--- config.mk ---
export PLATFORM = asap7
export DESIGN_NAME = i2c_target_rx
export DESIGN_NICKNAME = d
export VERILOG_FILES = /design/src/rtl/i2c_target_rx.sv
export SDC_FILE = /design/constraint.sdc
export NUM_CORES = 1
export LEC_CHECK = 0
export BUFFER_PORTS_ARGS = -buffer_cell BUFx2_ASAP7_75t_R
export CORE_AREA = 1.5 1.5 11.2 11.4
export CORNER = BC
export CTS_CLUSTER_DIAMETER = 20
export DETAILED_ROUTE_END_ITERATION = 7
export DIE_AREA = 0 0 12.7 12.9
export PLACE_DENSITY = 0.43
export SKIP_LAST_GASP = 1
export SLEW_MARGIN = 0
export SYNTH_ARGS = -nofsm -noshare
export SYNTH_HDL_FRONTEND = slang
export SYNTH_SLANG_ARGS = --single-unit
--- constraint.sdc ---
# times in ps, capacitances in fF
create_clock -name clk -period 215 [get_ports clk]
set_input_delay 64.5 -clock clk [delete_from_list [all_inputs] [get_ports clk]]
set_output_delay 64.5 -clock clk [all_outputs]
set_load 0.5 [all_outputs]
--- src/rtl/i2c_target_rx.sv ---
// Write-only I2C target: oversamples sck/sda on clk, detects START/STOP, matches a 7-bit
// address, ACKs each byte and presents every received data byte as a one-clk strobe.
module i2c_target_rx #(
  parameter logic [6:0]  ADDR        = 7'h3C,
  parameter int unsigned SYNC_STAGES = 2
) (
  input  logic       clk,
  input  logic       rst_n,
  input  logic       sck,
  input  logic       sda_in,
  output logic       sda_oe,
  output logic [7:0] rx_data,
  output logic       rx_valid,
  output logic       rx_first,
  output logic       busy
);

  typedef enum logic [2:0] {
    ST_IDLE     = 3'd0,
    ST_ADDR     = 3'd1,
    ST_ADDR_ACK = 3'd2,
    ST_DATA     = 3'd3,
    ST_DATA_ACK = 3'd4,
    ST_IGNORE   = 3'd5
  } state_t;

  logic [SYNC_STAGES-1:0] sck_sync_r;
  logic [SYNC_STAGES-1:0] sda_sync_r;
  logic                   sck_d_r;
  logic                   sda_d_r;
  logic                   sck_now_s;
  logic                   sda_now_s;
  logic                   start_s;
  logic                   stop_s;
  logic                   rise_s;
  logic                   fall_s;
  logic                   addr_match_s;

  state_t     state_r;
  state_t     state_n;
  logic [2:0] cnt_r;
  logic [2:0] cnt_n;
  logic [7:0] shift_r;
  logic [7:0] shift_n;
  logic       done_r;
  logic       done_n;
  logic       armed_r;
  logic       armed_n;
  logic [7:0] rx_data_r;
  logic [7:0] rx_data_n;
  logic       rx_valid_r;
  logic       rx_valid_n;
  logic       rx_first_r;
  logic       rx_first_n;
  logic       sda_oe_r;
  logic       sda_oe_n;
  logic       busy_r;
  logic       busy_n;

  // Address byte is accepted only for our address with R/W = 0 (write).
  function automatic logic addr_match(input logic [7:0] frame, input logic [6:0] addr);
    return (frame[7:1] == addr) && (frame[0] == 1'b0);
  endfunction

  // Synchronisers plus one edge-detect stage; reset to the idle-bus level.
  always_ff @(posedge clk) begin
    if (!rst_n) begin
      sck_sync_r <= {SYNC_STAGES{1'b1}};
      sda_sync_r <= {SYNC_STAGES{1'b1}};
      sck_d_r    <= 1'b1;
      sda_d_r    <= 1'b1;
    end else begin
      sck_sync_r <= {sck_sync_r[SYNC_STAGES-2:0], sck};
      sda_sync_r <= {sda_sync_r[SYNC_STAGES-2:0], sda_in};
      sck_d_r    <= sck_now_s;
      sda_d_r    <= sda_now_s;
    end
  end

  assign sck_now_s    = sck_sync_r[SYNC_STAGES-1];
  assign sda_now_s    = sda_sync_r[SYNC_STAGES-1];
  // sck must be high in both samples, so a simultaneous sck/sda change is plain data.
  assign start_s      = sck_now_s & sck_d_r & sda_d_r & ~sda_now_s;
  assign stop_s       = sck_now_s & sck_d_r & ~sda_d_r & sda_now_s;
  assign rise_s       = sck_now_s & ~sck_d_r;
  assign fall_s       = ~sck_now_s & sck_d_r;
  assign addr_match_s = addr_match(shift_r, ADDR);

  // FSM state, bit counter, shifter and registered outputs.
  always_ff @(posedge clk) begin
    if (!rst_n) begin
      state_r    <= ST_IDLE;
      cnt_r      <= 3'd0;
      shift_r    <= 8'h00;
      done_r     <= 1'b0;
      armed_r    <= 1'b0;
      rx_data_r  <= 8'h00;
      rx_valid_r <= 1'b0;
      rx_first_r <= 1'b0;
      sda_oe_r   <= 1'b0;
      busy_r     <= 1'b0;
    end else begin
      state_r    <= state_n;
      cnt_r      <= cnt_n;
      shift_r    <= shift_n;
      done_r     <= done_n;
      armed_r    <= armed_n;
      rx_data_r  <= rx_data_n;
      rx_valid_r <= rx_valid_n;
      rx_first_r <= rx_first_n;
      sda_oe_r   <= sda_oe_n;
      busy_r     <= busy_n;
    end
  end

  // Next-state and next-output logic.
  always_comb begin
    state_n    = state_r;
    cnt_n      = cnt_r;
    shift_n    = shift_r;
    done_n     = done_r;
    armed_n    = armed_r;
    rx_data_n  = rx_data_r;
    rx_valid_n = 1'b0;
    rx_first_n = 1'b0;

    if (start_s) begin
      state_n = ST_ADDR;
      cnt_n   = 3'd0;
      done_n  = 1'b0;
      armed_n = 1'b0;
    end else if (stop_s) begin
      state_n = ST_IDLE;
      cnt_n   = 3'd0;
      done_n  = 1'b0;
      armed_n = 1'b0;
    end else begin
      case (state_r)
        ST_IDLE: begin
          state_n = ST_IDLE;
        end
        ST_ADDR, ST_DATA: begin
          if (rise_s && !done_r) begin
            shift_n = {shift_r[6:0], sda_now_s};
            cnt_n   = cnt_r + 3'd1;
            done_n  = (cnt_r == 3'd7);
          end else if (fall_s && done_r) begin
            // Falling edge after bit 8: the ACK slot starts here.
            done_n = 1'b0;
            cnt_n  = 3'd0;
            if (state_r == ST_ADDR) begin
              state_n = addr_match_s ? ST_ADDR_ACK : ST_IGNORE;
            end else begin
              state_n    = ST_DATA_ACK;
              rx_data_n  = shift_r;
              rx_valid_n = 1'b1;
              rx_first_n = armed_r;
              armed_n    = 1'b0;
            end
          end else begin
            state_n = state_r;
          end
        end
        ST_ADDR_ACK: begin
          if (fall_s) begin
            state_n = ST_DATA;
            armed_n = 1'b1;
          end else begin
            state_n = ST_ADDR_ACK;
          end
        end
        ST_DATA_ACK: begin
          if (fall_s) begin
            state_n = ST_DATA;
          end else begin
            state_n = ST_DATA_ACK;
          end
        end
        ST_IGNORE: begin
          state_n = ST_IGNORE;
        end
        default: begin
          state_n = ST_IDLE;
          cnt_n   = 3'd0;
          done_n  = 1'b0;
          armed_n = 1'b0;
        end
      endcase
    end

    sda_oe_n = (state_n == ST_ADDR_ACK) || (state_n == ST_DATA_ACK);
    busy_n   = (state_n != ST_IDLE);
  end

  assign sda_oe   = sda_oe_r;
  assign rx_data  = rx_data_r;
  assign rx_valid = rx_valid_r;
  assign rx_first = rx_first_r;
  assign busy     = busy_r;

endmodule

--- asap7_excerpts/config.mk ---
# Excerpt of asap7/config.mk
# A value set with ?= is a default, which the design's own settings replace.
export DONT_USE_CELLS          = *x1p*_ASAP7* *xp*_ASAP7*
export DONT_USE_CELLS          += SDF* ICG*
export IO_PLACER_H             ?= M4
export IO_PLACER_V             ?= M5
export MIN_ROUTING_LAYER       ?= M2
export MIN_CLK_ROUTING_LAYER   ?= M4
export MAX_ROUTING_LAYER       ?= M7
--- asap7_excerpts/tech.lef ---
# Excerpt of asap7/lef/asap7_tech_1x_201209.lef
LAYER M2
  TYPE ROUTING ;
  DIRECTION HORIZONTAL ;
  WIDTH 0.018 ;
  PITCH 0.045 0.036 ;
END M2
LAYER M3
  TYPE ROUTING ;
  DIRECTION VERTICAL ;
  PITCH 0.036 ;
  WIDTH 0.018 ;
END M3
LAYER M4
  TYPE ROUTING ;
  DIRECTION HORIZONTAL ;
  PITCH 0.048 ;
  WIDTH 0.024 ;
END M4
LAYER M5
  TYPE ROUTING ;
  DIRECTION VERTICAL ;
  PITCH 0.048 ;
  WIDTH 0.024 ;
END M5
LAYER M6
  TYPE ROUTING ;
  DIRECTION HORIZONTAL ;
  PITCH 0.064 ;
  WIDTH 0.032 ;
END M6
LAYER M7
  TYPE ROUTING ;
  DIRECTION VERTICAL ;
  PITCH 0.064 ;
  WIDTH 0.032 ;
  TYPE ROUTING ;
  DIRECTION VERTICAL ;
END M7
# Excerpt of asap7/lef/asap7sc7p5t_28_R_1x_220121a.lef
SITE asap7sc7p5t
  CLASS CORE ;
  SIZE 0.054 BY 0.270 ;
END asap7sc7p5t
--- asap7_excerpts/setRC.tcl ---
# Excerpt of asap7/setRC.tcl
# Resistance in kohm and capacitance in fF, per um of wire. Final timing uses extracted values instead.
set_layer_rc -layer M2 -resistance 4.62311E-02 -capacitance 1.84542E-01
set_layer_rc -layer M3 -resistance 3.63251E-02 -capacitance 1.53955E-01
set_layer_rc -layer M4 -resistance 2.03083E-02 -capacitance 1.89434E-01
set_layer_rc -layer M5 -resistance 1.93005E-02 -capacitance 1.71593E-01
set_layer_rc -layer M6 -resistance 1.18619E-02 -capacitance 1.76146E-01
set_layer_rc -layer M7 -resistance 1.25311E-02 -capacitance 1.47030E-01
set_wire_rc -signal -resistance 3.23151E-02 -capacitance 1.73323E-01
set_wire_rc -clock -resistance 5.13971E-02 -capacitance 1.44549E-01
--- asap7_excerpts/cells.lib ---
/* Parts of the Liberty data used for synthesis and timing (excerpt, values as in the source). It
   holds, for a selection of cell families, the type with the most instances after synthesis (run
   1). It also covers part of the worst setup path after layout (run 1). Some of that path's arcs
   have their delay table, with only the index points near the path's slews and loads. Of an arc's
   conditions, only those that set its delay on the path are kept. All files have the units and
   conditions of the first. Everything else is left out. */
/* asap7/lib/NLDM/asap7sc7p5t_INVBUF_RVT_FF_nldm_220122.lib.gz */
library (asap7sc7p5t_INVBUF_RVT_FF_nldm_211120) {
  delay_model : table_lookup;
  capacitive_load_unit (1,ff);
  leakage_power_unit : "1pW";
  time_unit : "1ps";
  voltage_unit : "1V";
  nom_temperature : 0;
  nom_voltage : 0.77;
  operating_conditions (PVT_0P77V_0C) {
    process : 1;
    temperature : 0;
    voltage : 0.77;
  }
  lu_table_template (delay_template_7x7_x1) {
    variable_1 : input_net_transition;
    variable_2 : total_output_net_capacitance;
  }
  cell (BUFx3_ASAP7_75t_R) {
    area : 0.08748;
    pin (Y) {
      direction : output;
      function : "A";
      timing () {
        related_pin : "A";
        timing_sense : positive_unate;
        timing_type : combinational;
        cell_fall (delay_template_7x7_x1) {
          index_1 ("40, 80");
          index_2 ("2.88, 5.76, 11.52, 23.04");
          values ( \
            "23.1935, 26.0286, 30.9357, 40.0614", \
            "29.7985, 32.795, 37.8172, 47.0131" \
          );
        }
      }
    }
    pin (A) {
      direction : input;
      capacitance : 0.693513;
      rise_capacitance : 0.693366;
      fall_capacitance : 0.693513;
    }
  }
  cell (INVx1_ASAP7_75t_R) {
    area : 0.04374;
    leakage_power () {
      value : 32.6162;
    }
    pin (Y) {
      direction : output;
      function : "!A";
      timing () {
        related_pin : "A";
        timing_sense : negative_unate;
        timing_type : combinational;
        cell_fall (delay_template_7x7_x1) {
          index_1 ("20, 40");
          index_2 ("0.72, 1.44, 2.88, 5.76");
          values ( \
            "7.4414, 10.1602, 14.3589, 21.2492", \
            "9.35102, 13.0167, 18.6943, 27.2499" \
          );
        }
      }
    }
    pin (A) {
      direction : input;
      capacitance : 0.683716;
      rise_capacitance : 0.683678;
      fall_capacitance : 0.683716;
    }
  }
}
/* asap7/lib/NLDM/asap7sc7p5t_OA_RVT_FF_nldm_211120.lib.gz */
library (asap7sc7p5t_OA_RVT_FF_nldm_211120) {
  lu_table_template (delay_template_7x7_x1) {
    variable_1 : input_net_transition;
    variable_2 : total_output_net_capacitance;
  }
  cell (OA211x2_ASAP7_75t_R) {
    area : 0.11664;
    leakage_power () {
      value : 109.87;
    }
    pin (Y) {
      direction : output;
      function : "(A1 * B * C) + (A2 * B * C)";
      timing () {
        related_pin : "B";
        timing_sense : positive_unate;
        timing_type : combinational;
        when : "(A1 * !A2 * C)";
        cell_rise (delay_template_7x7_x1) {
          index_1 ("10, 20");
          index_2 ("1.44, 2.88");
          values ( \
            "21.0047, 23.8775", \
            "23.1398, 26.0131" \
          );
        }
      }
    }
    pin (A1) {
      direction : input;
      capacitance : 0.541166;
      rise_capacitance : 0.536639;
      fall_capacitance : 0.541166;
    }
    pin (A2) {
      direction : input;
      capacitance : 0.570419;
      rise_capacitance : 0.570067;
      fall_capacitance : 0.570419;
    }
    pin (B) {
      direction : input;
      capacitance : 0.437017;
      rise_capacitance : 0.437017;
      fall_capacitance : 0.430291;
    }
    pin (C) {
      direction : input;
      capacitance : 0.447261;
      rise_capacitance : 0.447261;
      fall_capacitance : 0.439142;
    }
  }
}
/* asap7/lib/NLDM/asap7sc7p5t_SIMPLE_RVT_FF_nldm_211120.lib.gz */
library (asap7sc7p5t_SIMPLE_RVT_FF_nldm_250407) {
  lu_table_template (delay_template_7x7) {
    variable_1 : input_net_transition;
    variable_2 : total_output_net_capacitance;
  }
  cell (NAND2x1_ASAP7_75t_R) {
    area : 0.08748;
    cell_leakage_power : 73.0228;
    leakage_power () {
      value : 73.0228;
    }
    pin (Y) {
      direction : output;
      function : "(!A) + (!B)";
      timing () {
        related_pin : "B";
        timing_sense : negative_unate;
        timing_type : combinational;
        cell_rise (delay_template_7x7) {
          index_1 ("5, 10, 20, 40");
          index_2 ("0.72, 1.44");
          values ( \
            "6.22961, 8.31209", \
            "7.80387, 9.91639", \
            "10.0462, 12.84", \
            "13.3297, 16.99" \
          );
        }
      }
    }
    pin (A) {
      direction : input;
      capacitance : 1.07898;
      rise_capacitance : 1.07898;
      fall_capacitance : 1.04531;
    }
    pin (B) {
      direction : input;
      capacitance : 1.08055;
      rise_capacitance : 1.07894;
      fall_capacitance : 1.08055;
    }
  }
  cell (OR3x1_ASAP7_75t_R) {
    area : 0.08748;
    cell_leakage_power : 72.8067;
    leakage_power () {
      value : 72.8067;
    }
    pin (Y) {
      direction : output;
      function : "(A) + (B) + (C)";
    }
    pin (A) {
      direction : input;
      capacitance : 0.653695;
      rise_capacitance : 0.653695;
      fall_capacitance : 0.652467;
    }
    pin (B) {
      direction : input;
      capacitance : 0.613187;
      rise_capacitance : 0.60146;
      fall_capacitance : 0.613187;
    }
    pin (C) {
      direction : input;
      capacitance : 0.646268;
      rise_capacitance : 0.633163;
      fall_capacitance : 0.646268;
    }
  }
  cell (OR5x1_ASAP7_75t_R) {
    area : 0.11664;
    pin (Y) {
      direction : output;
      function : "(A) + (B) + (C) + (D) + (E)";
      timing () {
        related_pin : "C";
        timing_sense : positive_unate;
        timing_type : combinational;
        cell_fall (delay_template_7x7) {
          index_1 ("20, 40, 80");
          index_2 ("5.76, 11.52");
          values ( \
            "49.2955, 64.0319", \
            "52.6885, 67.4474", \
            "58.0988, 73.124" \
          );
        }
      }
    }
    pin (A) {
      direction : input;
      capacitance : 0.56734;
      rise_capacitance : 0.56734;
      fall_capacitance : 0.565436;
    }
    pin (B) {
      direction : input;
      capacitance : 0.522478;
      rise_capacitance : 0.511084;
      fall_capacitance : 0.522478;
    }
    pin (C) {
      direction : input;
      capacitance : 0.520474;
      rise_capacitance : 0.508527;
      fall_capacitance : 0.520474;
    }
    pin (D) {
      direction : input;
      capacitance : 0.52088;
      rise_capacitance : 0.508005;
      fall_capacitance : 0.52088;
    }
    pin (E) {
      direction : input;
      capacitance : 0.561649;
      rise_capacitance : 0.547954;
      fall_capacitance : 0.561649;
    }
  }
}
/* asap7/lib/NLDM/asap7sc7p5t_SEQ_RVT_FF_nldm_220123.lib */
library (asap7sc7p5t_SEQ_RVT_FF_nldm_220123) {
  lu_table_template (delay_template_7x7) {
    variable_1 : input_net_transition;
    variable_2 : total_output_net_capacitance;
  }
  cell (DFFHQNx1_ASAP7_75t_R) {
    area : 0.2916;
    leakage_power () {
      value : 150.698;
    }
    pin (QN) {
      direction : output;
      function : "IQN";
      timing () {
        related_pin : "CLK";
        timing_sense : non_unate;
        timing_type : rising_edge;
        cell_rise (delay_template_7x7) {
          index_1 ("10, 20, 40");
          index_2 ("2.88, 5.76");
          values ( \
            "44.0722, 53.2093", \
            "46.6707, 55.7888", \
            "50.3807, 59.4977" \
          );
        }
      }
    }
    pin (CLK) {
      direction : input;
      capacitance : 0.52201;
      rise_capacitance : 0.517449;
      fall_capacitance : 0.52201;
    }
    pin (D) {
      direction : input;
      capacitance : 0.62135;
      rise_capacitance : 0.62135;
      fall_capacitance : 0.619256;
    }
    ff (IQN,IQNN) {
      clocked_on : "CLK";
      next_state : "!D";
    }
  }
}
# Yosys cells after proc, flatten, opt, wreduce, memory -nomap -nowiden
# Index checks and enable logic that the tools add are counted.
op_classes:
  n_eq_ne: 14
  mux: 21
  order_cmp: 0
  mul: 0
  bitwise_logic: 21
  n_shift: 0
  n_reduce_logical: 17
  addsub: 1
  n_div: 0
op_table:
  columns: ["op", "count"]
  rows:
  - ["3-bit 2-to-1 mux", 9]
  - ["1-bit NOT", 14]
  - ["3-bit == test (second input constant)", 4]
  - ["3-bit case mux with 4 select lines", 1]
  - ["3-bit by 2-bit == test with 1-bit output (second input constant)", 3]
  - ["1-bit 2-to-1 mux", 8]
  - ["2-bit inequality test (second input constant)", 4]
  - ["1-bit bitwise AND", 7]
  - ["7-bit by 6-bit == test with 1-bit output (second input constant)", 1]
  - ["7-bit OR reduction", 1]
  - ["3-bit case mux with 2 select lines", 1]
  - ["6-bit AND reduction", 1]
  - ["3-bit OR reduction", 2]
  - ["6-bit OR reduction", 1]
  - ["5-bit AND reduction", 1]
  - ["4-bit AND reduction", 1]
  - ["4-bit OR reduction", 1]
  - ["3-bit by 1-bit adder with 3-bit output (second input constant)", 1]
  - ["3-bit by 1-bit == test with 1-bit output (second input constant)", 1]
  - ["1-bit logical AND", 3]
  - ["3-bit logical NOT", 1]
  - ["3-bit inequality test (second input constant)", 1]
  - ["1-bit case mux with 3 select lines", 1]
  - ["3-bit nonzero test", 1]
  - ["5 further kinds", 5]
totals:
  ramBits: 0
  out_inout_bits: 12
  latch_bits: 0
  word_cells: 88
  romBits: 0
  ff_bits: 34
  inputBits: 4
  mem_count: 0

# Logic depth before layout (Yosys ltp)
# Gate-level depths: netlist (run 1).
logic_depth:
  word_depth: 11
  depth_mapped: 7
  ltp_nobuf: 5

# Worst setup path before layout (run 1)
# OpenSTA, ideal clock, no wires.
synth_path:
  path_type: "register to register"
  start: "register sck_sync_r[1]"
  end: "register rx_data_r[0], in the netlist rx_data[0]"
  required_ps: 199.8
  stages_incl_launch_ff: 7
  period_less_slack_ps: 178.8
  t_arrival_ps: 163.7
  n_path_buf: 2
  setup_slack_ps: 36.2
  setup_time_ps: 15.2
  cell_sequence: "DFFHQNx1 > INVx1 > OR5x1 > BUFx6f > NOR2x1 > BUFx3 > OA211x2"
synth_between:
  elab_chain_cells: 5
  elab_cells_between_ends: 14
  cone_classes: "11 x bitwise; 3 x reduce/logical"
synth_lines:
  columns: ["element", "line_no", "rtl"]
  rows:
  - ["from (decl)", "27", "logic [SYNC_STAGES-1:0] sck_sync_r;"]
  - ["from (signal assigned)", "68", "sck_sync_r <= {SYNC_STAGES{1'b1}};"]
  - ["from (signal assigned)", "73", "sck_sync_r <= {sck_sync_r[SYNC_STAGES-2:0], sck};"]
  - ["1-bit bitwise AND", "83, 84", null]
  - ["1-bit bitwise AND, on equally long branches (2 in series)", "84, 83", null]
  - ["1-bit NOT (no source line)", null, null]
  - ["6-bit AND reduction (no source line) (*)", null, null]
  - ["to (signal assigned)", "108", "rx_data_r <= rx_data_n;"]
  - ["to (decl)", "49", "logic [7:0] rx_data_r;"]
# Every way passes the cells marked *; elsewhere a longest branch is shown, timed or not.
# A chain may end at the register's enable or synchronous reset.

# Final worst setup path (run 1)
layout_path:
  start: "register sck_d_r"
  end: "register shift_r[2]"
layout_between:
  elab_chain_cells: 5
  elab_cells_between_ends: 11
  cone_classes: "9 x bitwise; 2 x reduce/logical"
layout_lines:
  columns: ["element", "line_no", "rtl"]
  rows:
  - ["from (decl)", "29", "logic sck_d_r;"]
  - ["from (signal assigned)", "75", "sck_d_r <= sck_now_s;"]
  - ["1-bit bitwise AND", "83, 84", null]
  - ["1-bit bitwise AND, on equally long branches (2 in series)", "84, 83", null]
  - ["1-bit NOT (no source line)", null, null]
  - ["4-bit AND reduction (no source line) (*)", null, null]
  - ["to (signal assigned)", "105", "shift_r <= shift_n;"]
  - ["to (decl)", "43", "logic [7:0] shift_r;"]
# Marked as above.

# The excerpt's cells in the synthesized netlist (run 1)
synth_cells_by_type:
  columns: ["cell_type", "count", "total_area_um2"]
  rows:
  - ["DFFHQNx1", 34, 9.914]
  - ["INVx1", 33, 1.443]
  - ["OA211x2", 17, 1.983]
  - ["NAND2x1", 16, 1.400]
  - ["OR3x1", 13, 1.137]
  - ["OR5x1", 2, 0.233]
  - ["BUFx3", 2, 0.175]
  - ["other types (21)", 58, 6.328]
  - ["all cells", 175, 22.614]

# Cell delays on the worst setup path of the routed design (run 1)
# Loads are pin plus wire capacitance. Wire resistance can move a delay away from a plain table lookup.
layout_launch:
  path_type: "register to register"
  launch_clock_arrival_ps: 37.2
layout_path_arcs:
  columns: ["cell_type", "arc", "edges", "wire_delay_in_ps", "input_slew_ps", "load_fF", "cell_delay_ps"]
  rows:
  - ["DFFHQNx1", "CLK to QN", "rise to rise", 0.0, 22.9, 3.34, 48.6]
  - ["INVx1", "A to Y", "rise to fall", 0.3, 29.0, 2.73, 15.7]
  - ["OR5x1", "C to Y", "fall to fall", 0.1, 20.1, 7.16, 52.6]
  - ["BUFx3", "A to Y", "fall to fall", 0.8, 45.2, 7.39, 27.6]
  - ["NAND2x1", "B to Y", "fall to rise", 1.7, 18.4, 0.55, 9.0]
  - ["OA211x2", "B to Y", "rise to rise", 0.1, 12.9, 0.65, 20.0]
layout_capture:
  t_arrival_ps: 213.7
  required_ps: 246.8
  setup_slack_ps: 33.1

==> flow_metrics.tcl, run 1 <==
set metrics [dict create \
    hold_path_end "sda_sync_r[1]" \
    synth_compound_area_share_pct 20.95 \
    synth_area_um2 22.61 \
    syn_nets 179 \
    syn_inst 175 \
    overflow 0 \
    antenna_cells 0 \
    crit_type "reg -> reg" \
    cts.sinks 34 \
    dr.pass1.iters 4 \
    relSlewSlack_pct 80.44 \
    hold_path_depth 1 \
    ys_seq_elements 34 \
    synth_comb_area_leader "simple AND/OR/NAND/NOR gates" \
    ys_types 28 \
    avgSynthCellArea_um2 0.1292 \
    synthAdderAreaFrac_pct 0 \
    dieArea_um2 163.8 \
    final_cell_mix "DFFHQNx1, INVx1, BUFx2" \
    tns_ps 0 \
    cp_max_fo 8 \
    layout.cells.non_filler 267 \
    period_minus_slack_ps 181.9 \
    numPortBuffers 15 \
    wl_um 386 \
    p_seq_share_pct 59.3 \
    layout_commonest_cell "DFFHQNx1" \
    final.period_utilization_pct 84.61 \
    grt_usage_pct 3.064 \
    fmax_mhz 5497 \
    worst_slew_pin_slew_ps 62.60 \
    drtIter0Drc 55 \
    dr_total_vias 1432 \
    total_power_w 0.0004133 \
    die_h_um 12.90 \
    internal_power_w 0.0003054 \
    max-vdd-ir-drop_mv 2.772 \
    chipWidth_um 12.70 \
    rows 36 \
    combinationalPowerShare_pct 8.3 \
    drc 0 \
    nets 198 \
    grt_pass1_vias 1374 \
    gp_congestion 0.5014 \
    wl_m2_um 179 \
    rsz0062_at_grt "false" \
    fin_skew_ps 4.040 \
    cts_htree_levels 2 \
    areaGrowthSynthToFinish_pct 15.34 \
    drive_gt1_share_pct 34.87 \
    cp.required_ps 247 \
    swShare_pct 26.10 \
    hold_ws_ps 31.20 \
    crit_arrival_ps 214 \
    power.share.clock_pct 32.4 \
    synth_xor_area_share_pct 0.7092 \
    worst_r2r_path_depth 5 \
    p_per_area_mw_per_mm2 15850 \
    dpl.cell_count 259 \
    hold_violations 0 \
    cts-root-buf "BUFx2" \
    p_switching_w 0.0001079 \
    cp-start-kind "flop" \
    hold_class "reg -> reg" \
    cts.repair.resized 0 \
    synth_top_area_share_pct 43.84 \
    synthSimpleGateAreaFrac_pct 23.15 \
    grt_pass1_wl_um 646 \
    status "finished, final reports clean" \
    synth.area.top_cells "DFFHQNx1, OA211x2, INVx1" \
    yosysSeqAreaShare_pct 43.84 \
    setup_ws_ps 33.09 \
    clkSlewWorstSetupHoldPaths_ps 23 \
    avgViaCountPerCell 5.363 \
    cts_hold_buf 0 \
    grt_max_degree 27 \
    rr_endpoint "shift_r[2]" \
    dp_hpwl_um 283.3 \
    wl_m4_um 28 \
    setup_viol 0 \
    postRouteAntennaNets 0 \
    place_ws_ps 30.25 \
    worstSetupEndpointType "flop" \
    wl_m3_um 170 \
    cts_setup_buffers 0 \
    clock_path_buffers 2 \
    worstReg2RegStart "sck_d_r" \
    design.core.area_um2 93.95 \
    power.leakage_nw 15.87 \
    slew_viol_final 0 \
    start_util_pct 24.07 \
    cts_buffers 5 \
    maxCapViolCount 0 \
    cts_tree "built" \
    reg2reg_slack_ps 33 \
    hold_start "sda_sync_r[0]" \
    clk_latency_ps 39 \
    boundaryPins 16 \
    synth.largest_area_cell "DFFHQNx1" \
    yosysWarnings 1 \
    avgRoutedWirePerCell_um 1.446 \
]
synth_stat cells (all sizes together):
| cell | n |
|---|---|
| AND3 | 3 |
| OR3 | 13 |
| NOR3 | 1 |
| OAI21 | 2 |
| BUF | 11 |
| OA22 | 1 |
| AO21 | 7 |
| XNOR2 | 1 |
| OA21 | 5 |
| OR5 | 2 |
| AOI211 | 2 |
| AND5 | 1 |
| OR2 | 4 |
| OA33 | 1 |
| DFFHQN | 34 |
| OA211 | 17 |
| AOI221 | 2 |
| NOR2 | 4 |
| AND2 | 6 |
| AOI21 | 2 |
| NAND2 | 16 |
| INV | 34 |
| NAND3 | 1 |
| AO32 | 1 |
| AND4 | 4 |
layout make-up:
cell class                 count  area (um2)
clock buffer                   6      0.4811
timing repair buffer          23       1.793
inverter                      34       1.516
fill                         445       67.87
multi-input combinational     96       10.13
sequential                    34       9.914
tap                           72       2.100
clock inverter                 2      0.1458
worst max-delay path, cell delays in order, from the launching register on:
cell,delay (ps)
DFFHQNx1,49
INVx1,16
OR5x1,53
BUFx3,28
NAND2x1,9
OA211x2,20
registers in the layout (all words and copies together) (netlist names):
| register | count |
|---|---|
| rx_data | 8 |
| shift_r | 8 |
| cnt_r | 3 |
| state_r | 3 |
| sck_sync_r | 2 |
| sda_sync_r | 2 |
| armed_r | 1 |
| busy | 1 |
| done_r | 1 |
| rx_first | 1 |
| rx_valid | 1 |
| sck_d_r | 1 |
| sda_d_r | 1 |
| sda_oe | 1 |
power groups by stage:
stage          clock network [W]   logic, W  registers, W
2_1_floorplan                  0  0.0000294      0.000255
3_3_place_gp                   0  0.0000347      0.000255
3_5_place_dp                   0  0.0000347      0.000255
4_1_cts                 0.000138  0.0000349      0.000245
5_1_grt                 0.000145  0.0000364      0.000245
6_report                0.000134  0.0000344      0.000245
layer usage:
metal  share of wire (%)  global-route usage, %  up-vias
M5                   2.1                  1.025        0
M4                   7.3                  1.508       12
M1                     -                      -      620
M2                    46                  7.227      754
M3                    44                  5.311       46
M7                     0                      0        -
M6                     0                      0        0
worst max-delay path by stage:
| stage | end | depth (start not counted) | from |
|---|---|---|---|
| floorplan | rx_data[0] | 6 | sck_sync_r[1] |
| global placement | shift_r[2] | 5 | sck_d_r |
| detailed placement | shift_r[3] | 5 | sck_d_r |
| CTS | done_r | 5 | sck_d_r |
| global route | shift_r[7] | 5 | sck_d_r |
| finish | shift_r[2] | 5 | sck_d_r |
per-stage QoR:
stage,instance area [um2],util [%]
final,26.08,27.76
after global routing,26.08,27.76
after CTS,26.08,27.76
after detailed placement,25.46,27.10
after global placement,25.46,27.10
after floorplan,22.61,-
cells by family after synthesis:
logic type                after synthesis
and+or+nand+nor                        55
xor gates and xnor gates                1
buffers and inverters                  45
AOI/OAI and AO/OA                      40
DFF                                    34
Power figures use the tool's default switching activity.
==> run 2, diff against run 1 <==
==> constraint.sdc (replaced) <==
# times in ps, capacitances in fF
create_clock -name clk -period 170 [get_ports clk]
set_input_delay 51 -clock clk [delete_from_list [all_inputs] [get_ports clk]]
set_output_delay 51 -clock clk [all_outputs]
set_load 0.5 [all_outputs]
==> run 2 against run 1 <==
Compared with the run above:
- final area up 6.1%
- power up 26%
- count of clock-buffer cells in the layout stayed put
- critical endpoint is now rx_data[7]
- sequential power grew 27%
- fmax increased by 11%
- utilization up 1.7 points
==> flow_metrics.tcl, run 2 (same netlist as run 1, synthesis figures left out) <==
set metrics [dict create \
    avgRoutedWirePerCell_um 1.390 \
    boundaryPins 16 \
    nets 214 \
    grt_usage_pct 3.156 \
    rr_endpoint "rx_data[7]" \
    drive_gt1_share_pct 40.95 \
    cts_buffers 5 \
    slew_viol_final 0 \
    internal_power_w 0.0003888 \
    hold_start "sda_in" \
    placed_cell_area_um2 26.94 \
    max_stage_delay_ps 49 \
    p_switching_w 0.0001303 \
    period_minus_slack_ps 164.2 \
    drtIter0Drc 19 \
    status "finished, final reports clean" \
    dr_total_vias 1497 \
    worstSetupEndpointType "flop" \
    reg2reg_slack_ps 6 \
    p_per_area_mw_per_mm2 18760 \
    hold_violations 0 \
    cts.sinks 34 \
    postRouteAntennaNets 0 \
    grt_pass1_vias 1441 \
    numPortBuffers 15 \
    worstReg2RegStart "sck_sync_r[1]" \
    relSlewSlack_pct 88.54 \
    crit_type "reg -> reg" \
    swShare_pct 25.10 \
    fin_util_pct 29.45 \
    hold_path_end "sda_sync_r[0]" \
    antenna_cells 0 \
    setup_viol 0 \
    cp-start-kind "flop" \
    stdcell_area_um2 27.67 \
    cp_slowest_cell "DFFHQNx2" \
    cts-root-buf "BUFx2" \
    fmax_mhz 6090 \
    chipWidth_um 12.70 \
    tns_ps 0 \
    clock_path_buffers 2 \
    final_cell_mix "DFFHQNx1, INVx1, BUFx3" \
    cts_hold_buf 0 \
    die_h_um 12.90 \
    final.period_utilization_pct 96.59 \
    clkSlewWorstSetupHoldPaths_ps 22 \
    clk_latency_ps 38 \
    cts_htree_levels 2 \
    areaGrowthSynthToFinish_pct 22.37 \
    combinationalPowerShare_pct 9.8 \
    dr.pass1.iters 3 \
    fin_skew_ps 3.733 \
    cp.required_ps 208 \
    grt_max_degree 17 \
    hold_path_depth 3 \
    maxCapViolCount 0 \
    cts_tree "built" \
    dieArea_um2 163.8 \
    hold_ws_ps 20.24 \
    layout_commonest_cell "DFFHQNx1" \
    p_seq_share_pct 59.7 \
    start_util_pct 24.07 \
    max-vdd-ir-drop_mv 3.400 \
    overflow 0 \
    path_cells "INVx2 > OR5x1 > BUFx6f > NOR2x2 > NAND2x1 > OA211x2" \
    grt_pass1_wl_um 668 \
    rsz0062_at_grt "true" \
    cts.repair.resized 0 \
    worst_r2r_path_depth 6 \
    gp_congestion 0.5286 \
    design.core.area_um2 93.95 \
    worst_slew_pin_slew_ps 36.69 \
    hold_class "in -> reg" \
    fillers 451 \
    power.share.clock_pct 30.5 \
    avgViaCountPerCell 5.309 \
    power.leakage_nw 18.16 \
    crit_arrival_ps 202 \
    rows 36 \
    drc 0 \
    cp_max_fo 11 \
    wl_um 392 \
    dp_hpwl_um 293.1 \
]
[run 2: final cells by class]
class / count / area, um2 / area share (%)
clock buffer: 6 / 0.4811 / 1.739
clock inverter: 1 / 0.07290 / 0.2634
inverter: 34 / 1.531 / 5.532
multi-input combinational: 96 / 10.19 / 36.83
sequential: 34 / 9.929 / 35.88
tap: 72 / 2.100 / 7.587
timing repair buffer: 39 / 3.368 / 12.17
[run 2: power groups by stage]
stage	combinational [W]	clock [W]	sequential, W
2_1_floorplan	0.0000372	0	0.000322
3_3_place_gp	0.0000512	0	0.000322
3_5_place_dp	0.0000507	0	0.000322
4_1_cts	0.0000510	0.000165	0.000310
5_1_grt	0.0000538	0.000175	0.000310
6_report	0.0000509	0.000159	0.000310
[run 2: per-stage QoR]
stage / power, W / setup slack (ps) / cells
global placement: 0.0003733 / 0.5229 / 273
floorplan: 0.0003594 / -0.5342 / 175
global route: 0.0005391 / -1.229 / 282
CTS: 0.0005259 / 1.085 / 280
finish: 0.0005191 / 5.801 / 282
detailed placement: 0.0003727 / -0.7092 / 273
[run 2: layer usage]
metal / vias up / part of all wire, % / track usage, % / wire length [um]
M1: 651 / - / - / -
M2: 793 / 43 / 6.882 / 170
M3: 40 / 48 / 5.924 / 189
M4: 13 / 5.6 / 1.508 / 22
M5: 0 / 2.3 / 1.150 / 9
M6: 0 / 0 / 0 / 0
M7: - / 0 / 0 / 0
[run 2: worst max path at each step]
stage | slack (ps) | end | start | cells past startpoint
floorplan | -0.5 | cnt_r[1] | sck_d_r | 6
global placement | 0.5 | rx_data[7] | sck_sync_r[1] | 6
detailed placement | -0.7 | shift_r[3] | sck_d_r | 5
CTS | 1 | cnt_r[2] | sck_d_r | 6
global route | -1 | shift_r[7] | sck_d_r | 5
finish | 6 | rx_data[7] | sck_sync_r[1] | 6
[run 2: worst max-delay path, delay by kind of cell (launching register included)]
family          cells  cell delay (ps)
simple gates        3               58
buf+inv             2               28
flops               1               49
compound gates      1               25
[run 2: timing repair]
action / in CTS / in global routing
hold endpoints to repair: 0 / 0
setup buffers: 0 / 2
setup endpoints to repair: 0 / 10
==> run 3, diff against run 2 <==
==> constraint.sdc (replaced) <==
# times in ps, capacitances in fF
create_clock -name clk -period 200 [get_ports clk]
set_input_delay 60 -clock clk [delete_from_list [all_inputs] [get_ports clk]]
set_output_delay 60 -clock clk [all_outputs]
set_load 0.5 [all_outputs]
==> run 3 against run 2 <==
Compared with the run above:
- sequential power shrank 15%
- final area shrank 5.0%
- clock skew shrank 0.53 ps
- utilization shrank 1.5 points
- global-route usage shrank 0.16 points
- clock power shrank 14%
- setup slack gained 15 ps
- sequential share of layout area grew 1.8 points
- critical endpoint is now shift_r[6]
- largest power group unchanged
- highest routed layer unchanged
==> flow_metrics.tcl, run 3 (same netlist as run 1, synthesis figures left out) <==
set metrics [dict create \
    cts.sinks 34 \
    hold_class "in -> reg" \
    grt_usage_pct 2.992 \
    cts-root-buf "BUFx2" \
    clkSlewWorstSetupHoldPaths_ps 23 \
    cp-start-kind "flop" \
    design.core.area_um2 93.95 \
    clock_path_buffers 2 \
    boundaryPins 16 \
    start_util_pct 24.07 \
    worst_slew_pin_slew_ps 57.12 \
    hold_ws_ps 28.55 \
    crit_arrival_ps 210 \
    cts_tree "built" \
    clk_latency_ps 38 \
    fin_skew_ps 3.201 \
    fmax_mhz 5579 \
    avgViaCountPerCell 5.336 \
    chipWidth_um 12.70 \
    crit_type "reg -> reg" \
    cts_buffers 5 \
    antenna_cells 0 \
    dp_hpwl_um 282.5 \
    drive_gt1_share_pct 35.20 \
    final.period_utilization_pct 89.63 \
    cts.repair.resized 0 \
    rows 36 \
    die_h_um 12.90 \
    grt_max_degree 21 \
    period_minus_slack_ps 179.3 \
    status "finished, final reports clean" \
    tns_ps 0 \
    power.leakage_nw 16.14 \
    layout_commonest_cell "DFFHQNx1" \
    worstSetupEndpointType "flop" \
    slew_viol_final 0 \
    areaGrowthSynthToFinish_pct 16.31 \
    avgRoutedWirePerCell_um 1.422 \
    grt_pass1_wl_um 629 \
    postRouteAntennaNets 0 \
    overflow 0 \
    nets 200 \
    grt_pass1_vias 1367 \
    gp_congestion 0.5008 \
    max-vdd-ir-drop_mv 3.078 \
    drc 0 \
    hold_violations 0 \
    maxCapViolCount 0 \
    cts_setup_buffers 0 \
    drtIter0Drc 23 \
    cts_hold_buf 0 \
    setup_viol 0 \
    cts_htree_levels 2 \
    dr_total_vias 1430 \
    cp_max_fo 16 \
    p_per_area_mw_per_mm2 16640 \
    rsz0062_at_grt "false" \
    wl_um 381 \
    cp.required_ps 231 \
    numPortBuffers 15 \
    dr.pass1.iters 2 \
    final_cell_mix "DFFHQNx1, INVx1, BUFx2" \
    relSlewSlack_pct 82.15 \
    dieArea_um2 163.8 \
]
-- run 3: changes by cell type in the layout (fill, tap and decap cells not counted), sizes merged --
cell  change
BUF      -14
-- run 3: routing by layer --
layer	global-route usage, %	vias up	wire length, um
M1	-	623	-
M2	6.456	739	169
M3	5.682	57	173
M4	1.556	11	30
M5	0.9502	0	7
M6	0	0	0
M7	0	-	0
-- run 3: worst paths after layout --
check           startpoint            end  slack [ps]  depth (start not counted)
max                 done_r     shift_r[6]          21                          5
min                    sck  sck_sync_r[0]          29                          3
max reg2reg         done_r     shift_r[6]          21                          5
min reg2reg  sda_sync_r[0]  sda_sync_r[1]          31                          1
-- run 3: where the power goes --
part / total, W / leakage [nW] / switching (W) / internal (W)
clock: 0.000136 / 0.353 / 0.0000871 / 0.0000485
sequential: 0.000263 / 5.41 / 0.00000292 / 0.000260
combinational: 0.0000391 / 10.4 / 0.0000204 / 0.0000187
total: 0.000438 / 16.1 / 0.000110 / 0.000327
-- run 3: worst max-delay path, stage by stage (launching register included) --
cell      delay [ps]
DFFHQNx1          49
INVx1             11
OR5x1             45
BUFx3             33
NAND2x1           11
OA211x2           20
-- run 3: stage by stage --
stage	worst slack [ps]	cell area (um2)	utilization (%)	total power, W	instances
2_1_floorplan	21.16	22.61	-	0.0003053	175
3_3_place_gp	18.36	25.75	27.41	0.0003131	261
3_5_place_dp	15.94	25.75	27.41	0.0003129	261
4_1_cts	19.98	26.30	27.99	0.0004419	268
5_1_grt	13.45	26.30	27.99	0.0004516	268
6_report	20.74	26.30	27.99	0.0004375	268
-- run 3: final cells by class --
type / instances / area (um2)
sequential: 34 / 9.914
clock buffer: 6 / 0.4811
tap: 72 / 2.100
multi-input combinational: 96 / 10.13
clock inverter: 1 / 0.07290
inverter: 34 / 1.516
fill: 448 / 67.65
timing repair buffer: 25 / 2.085
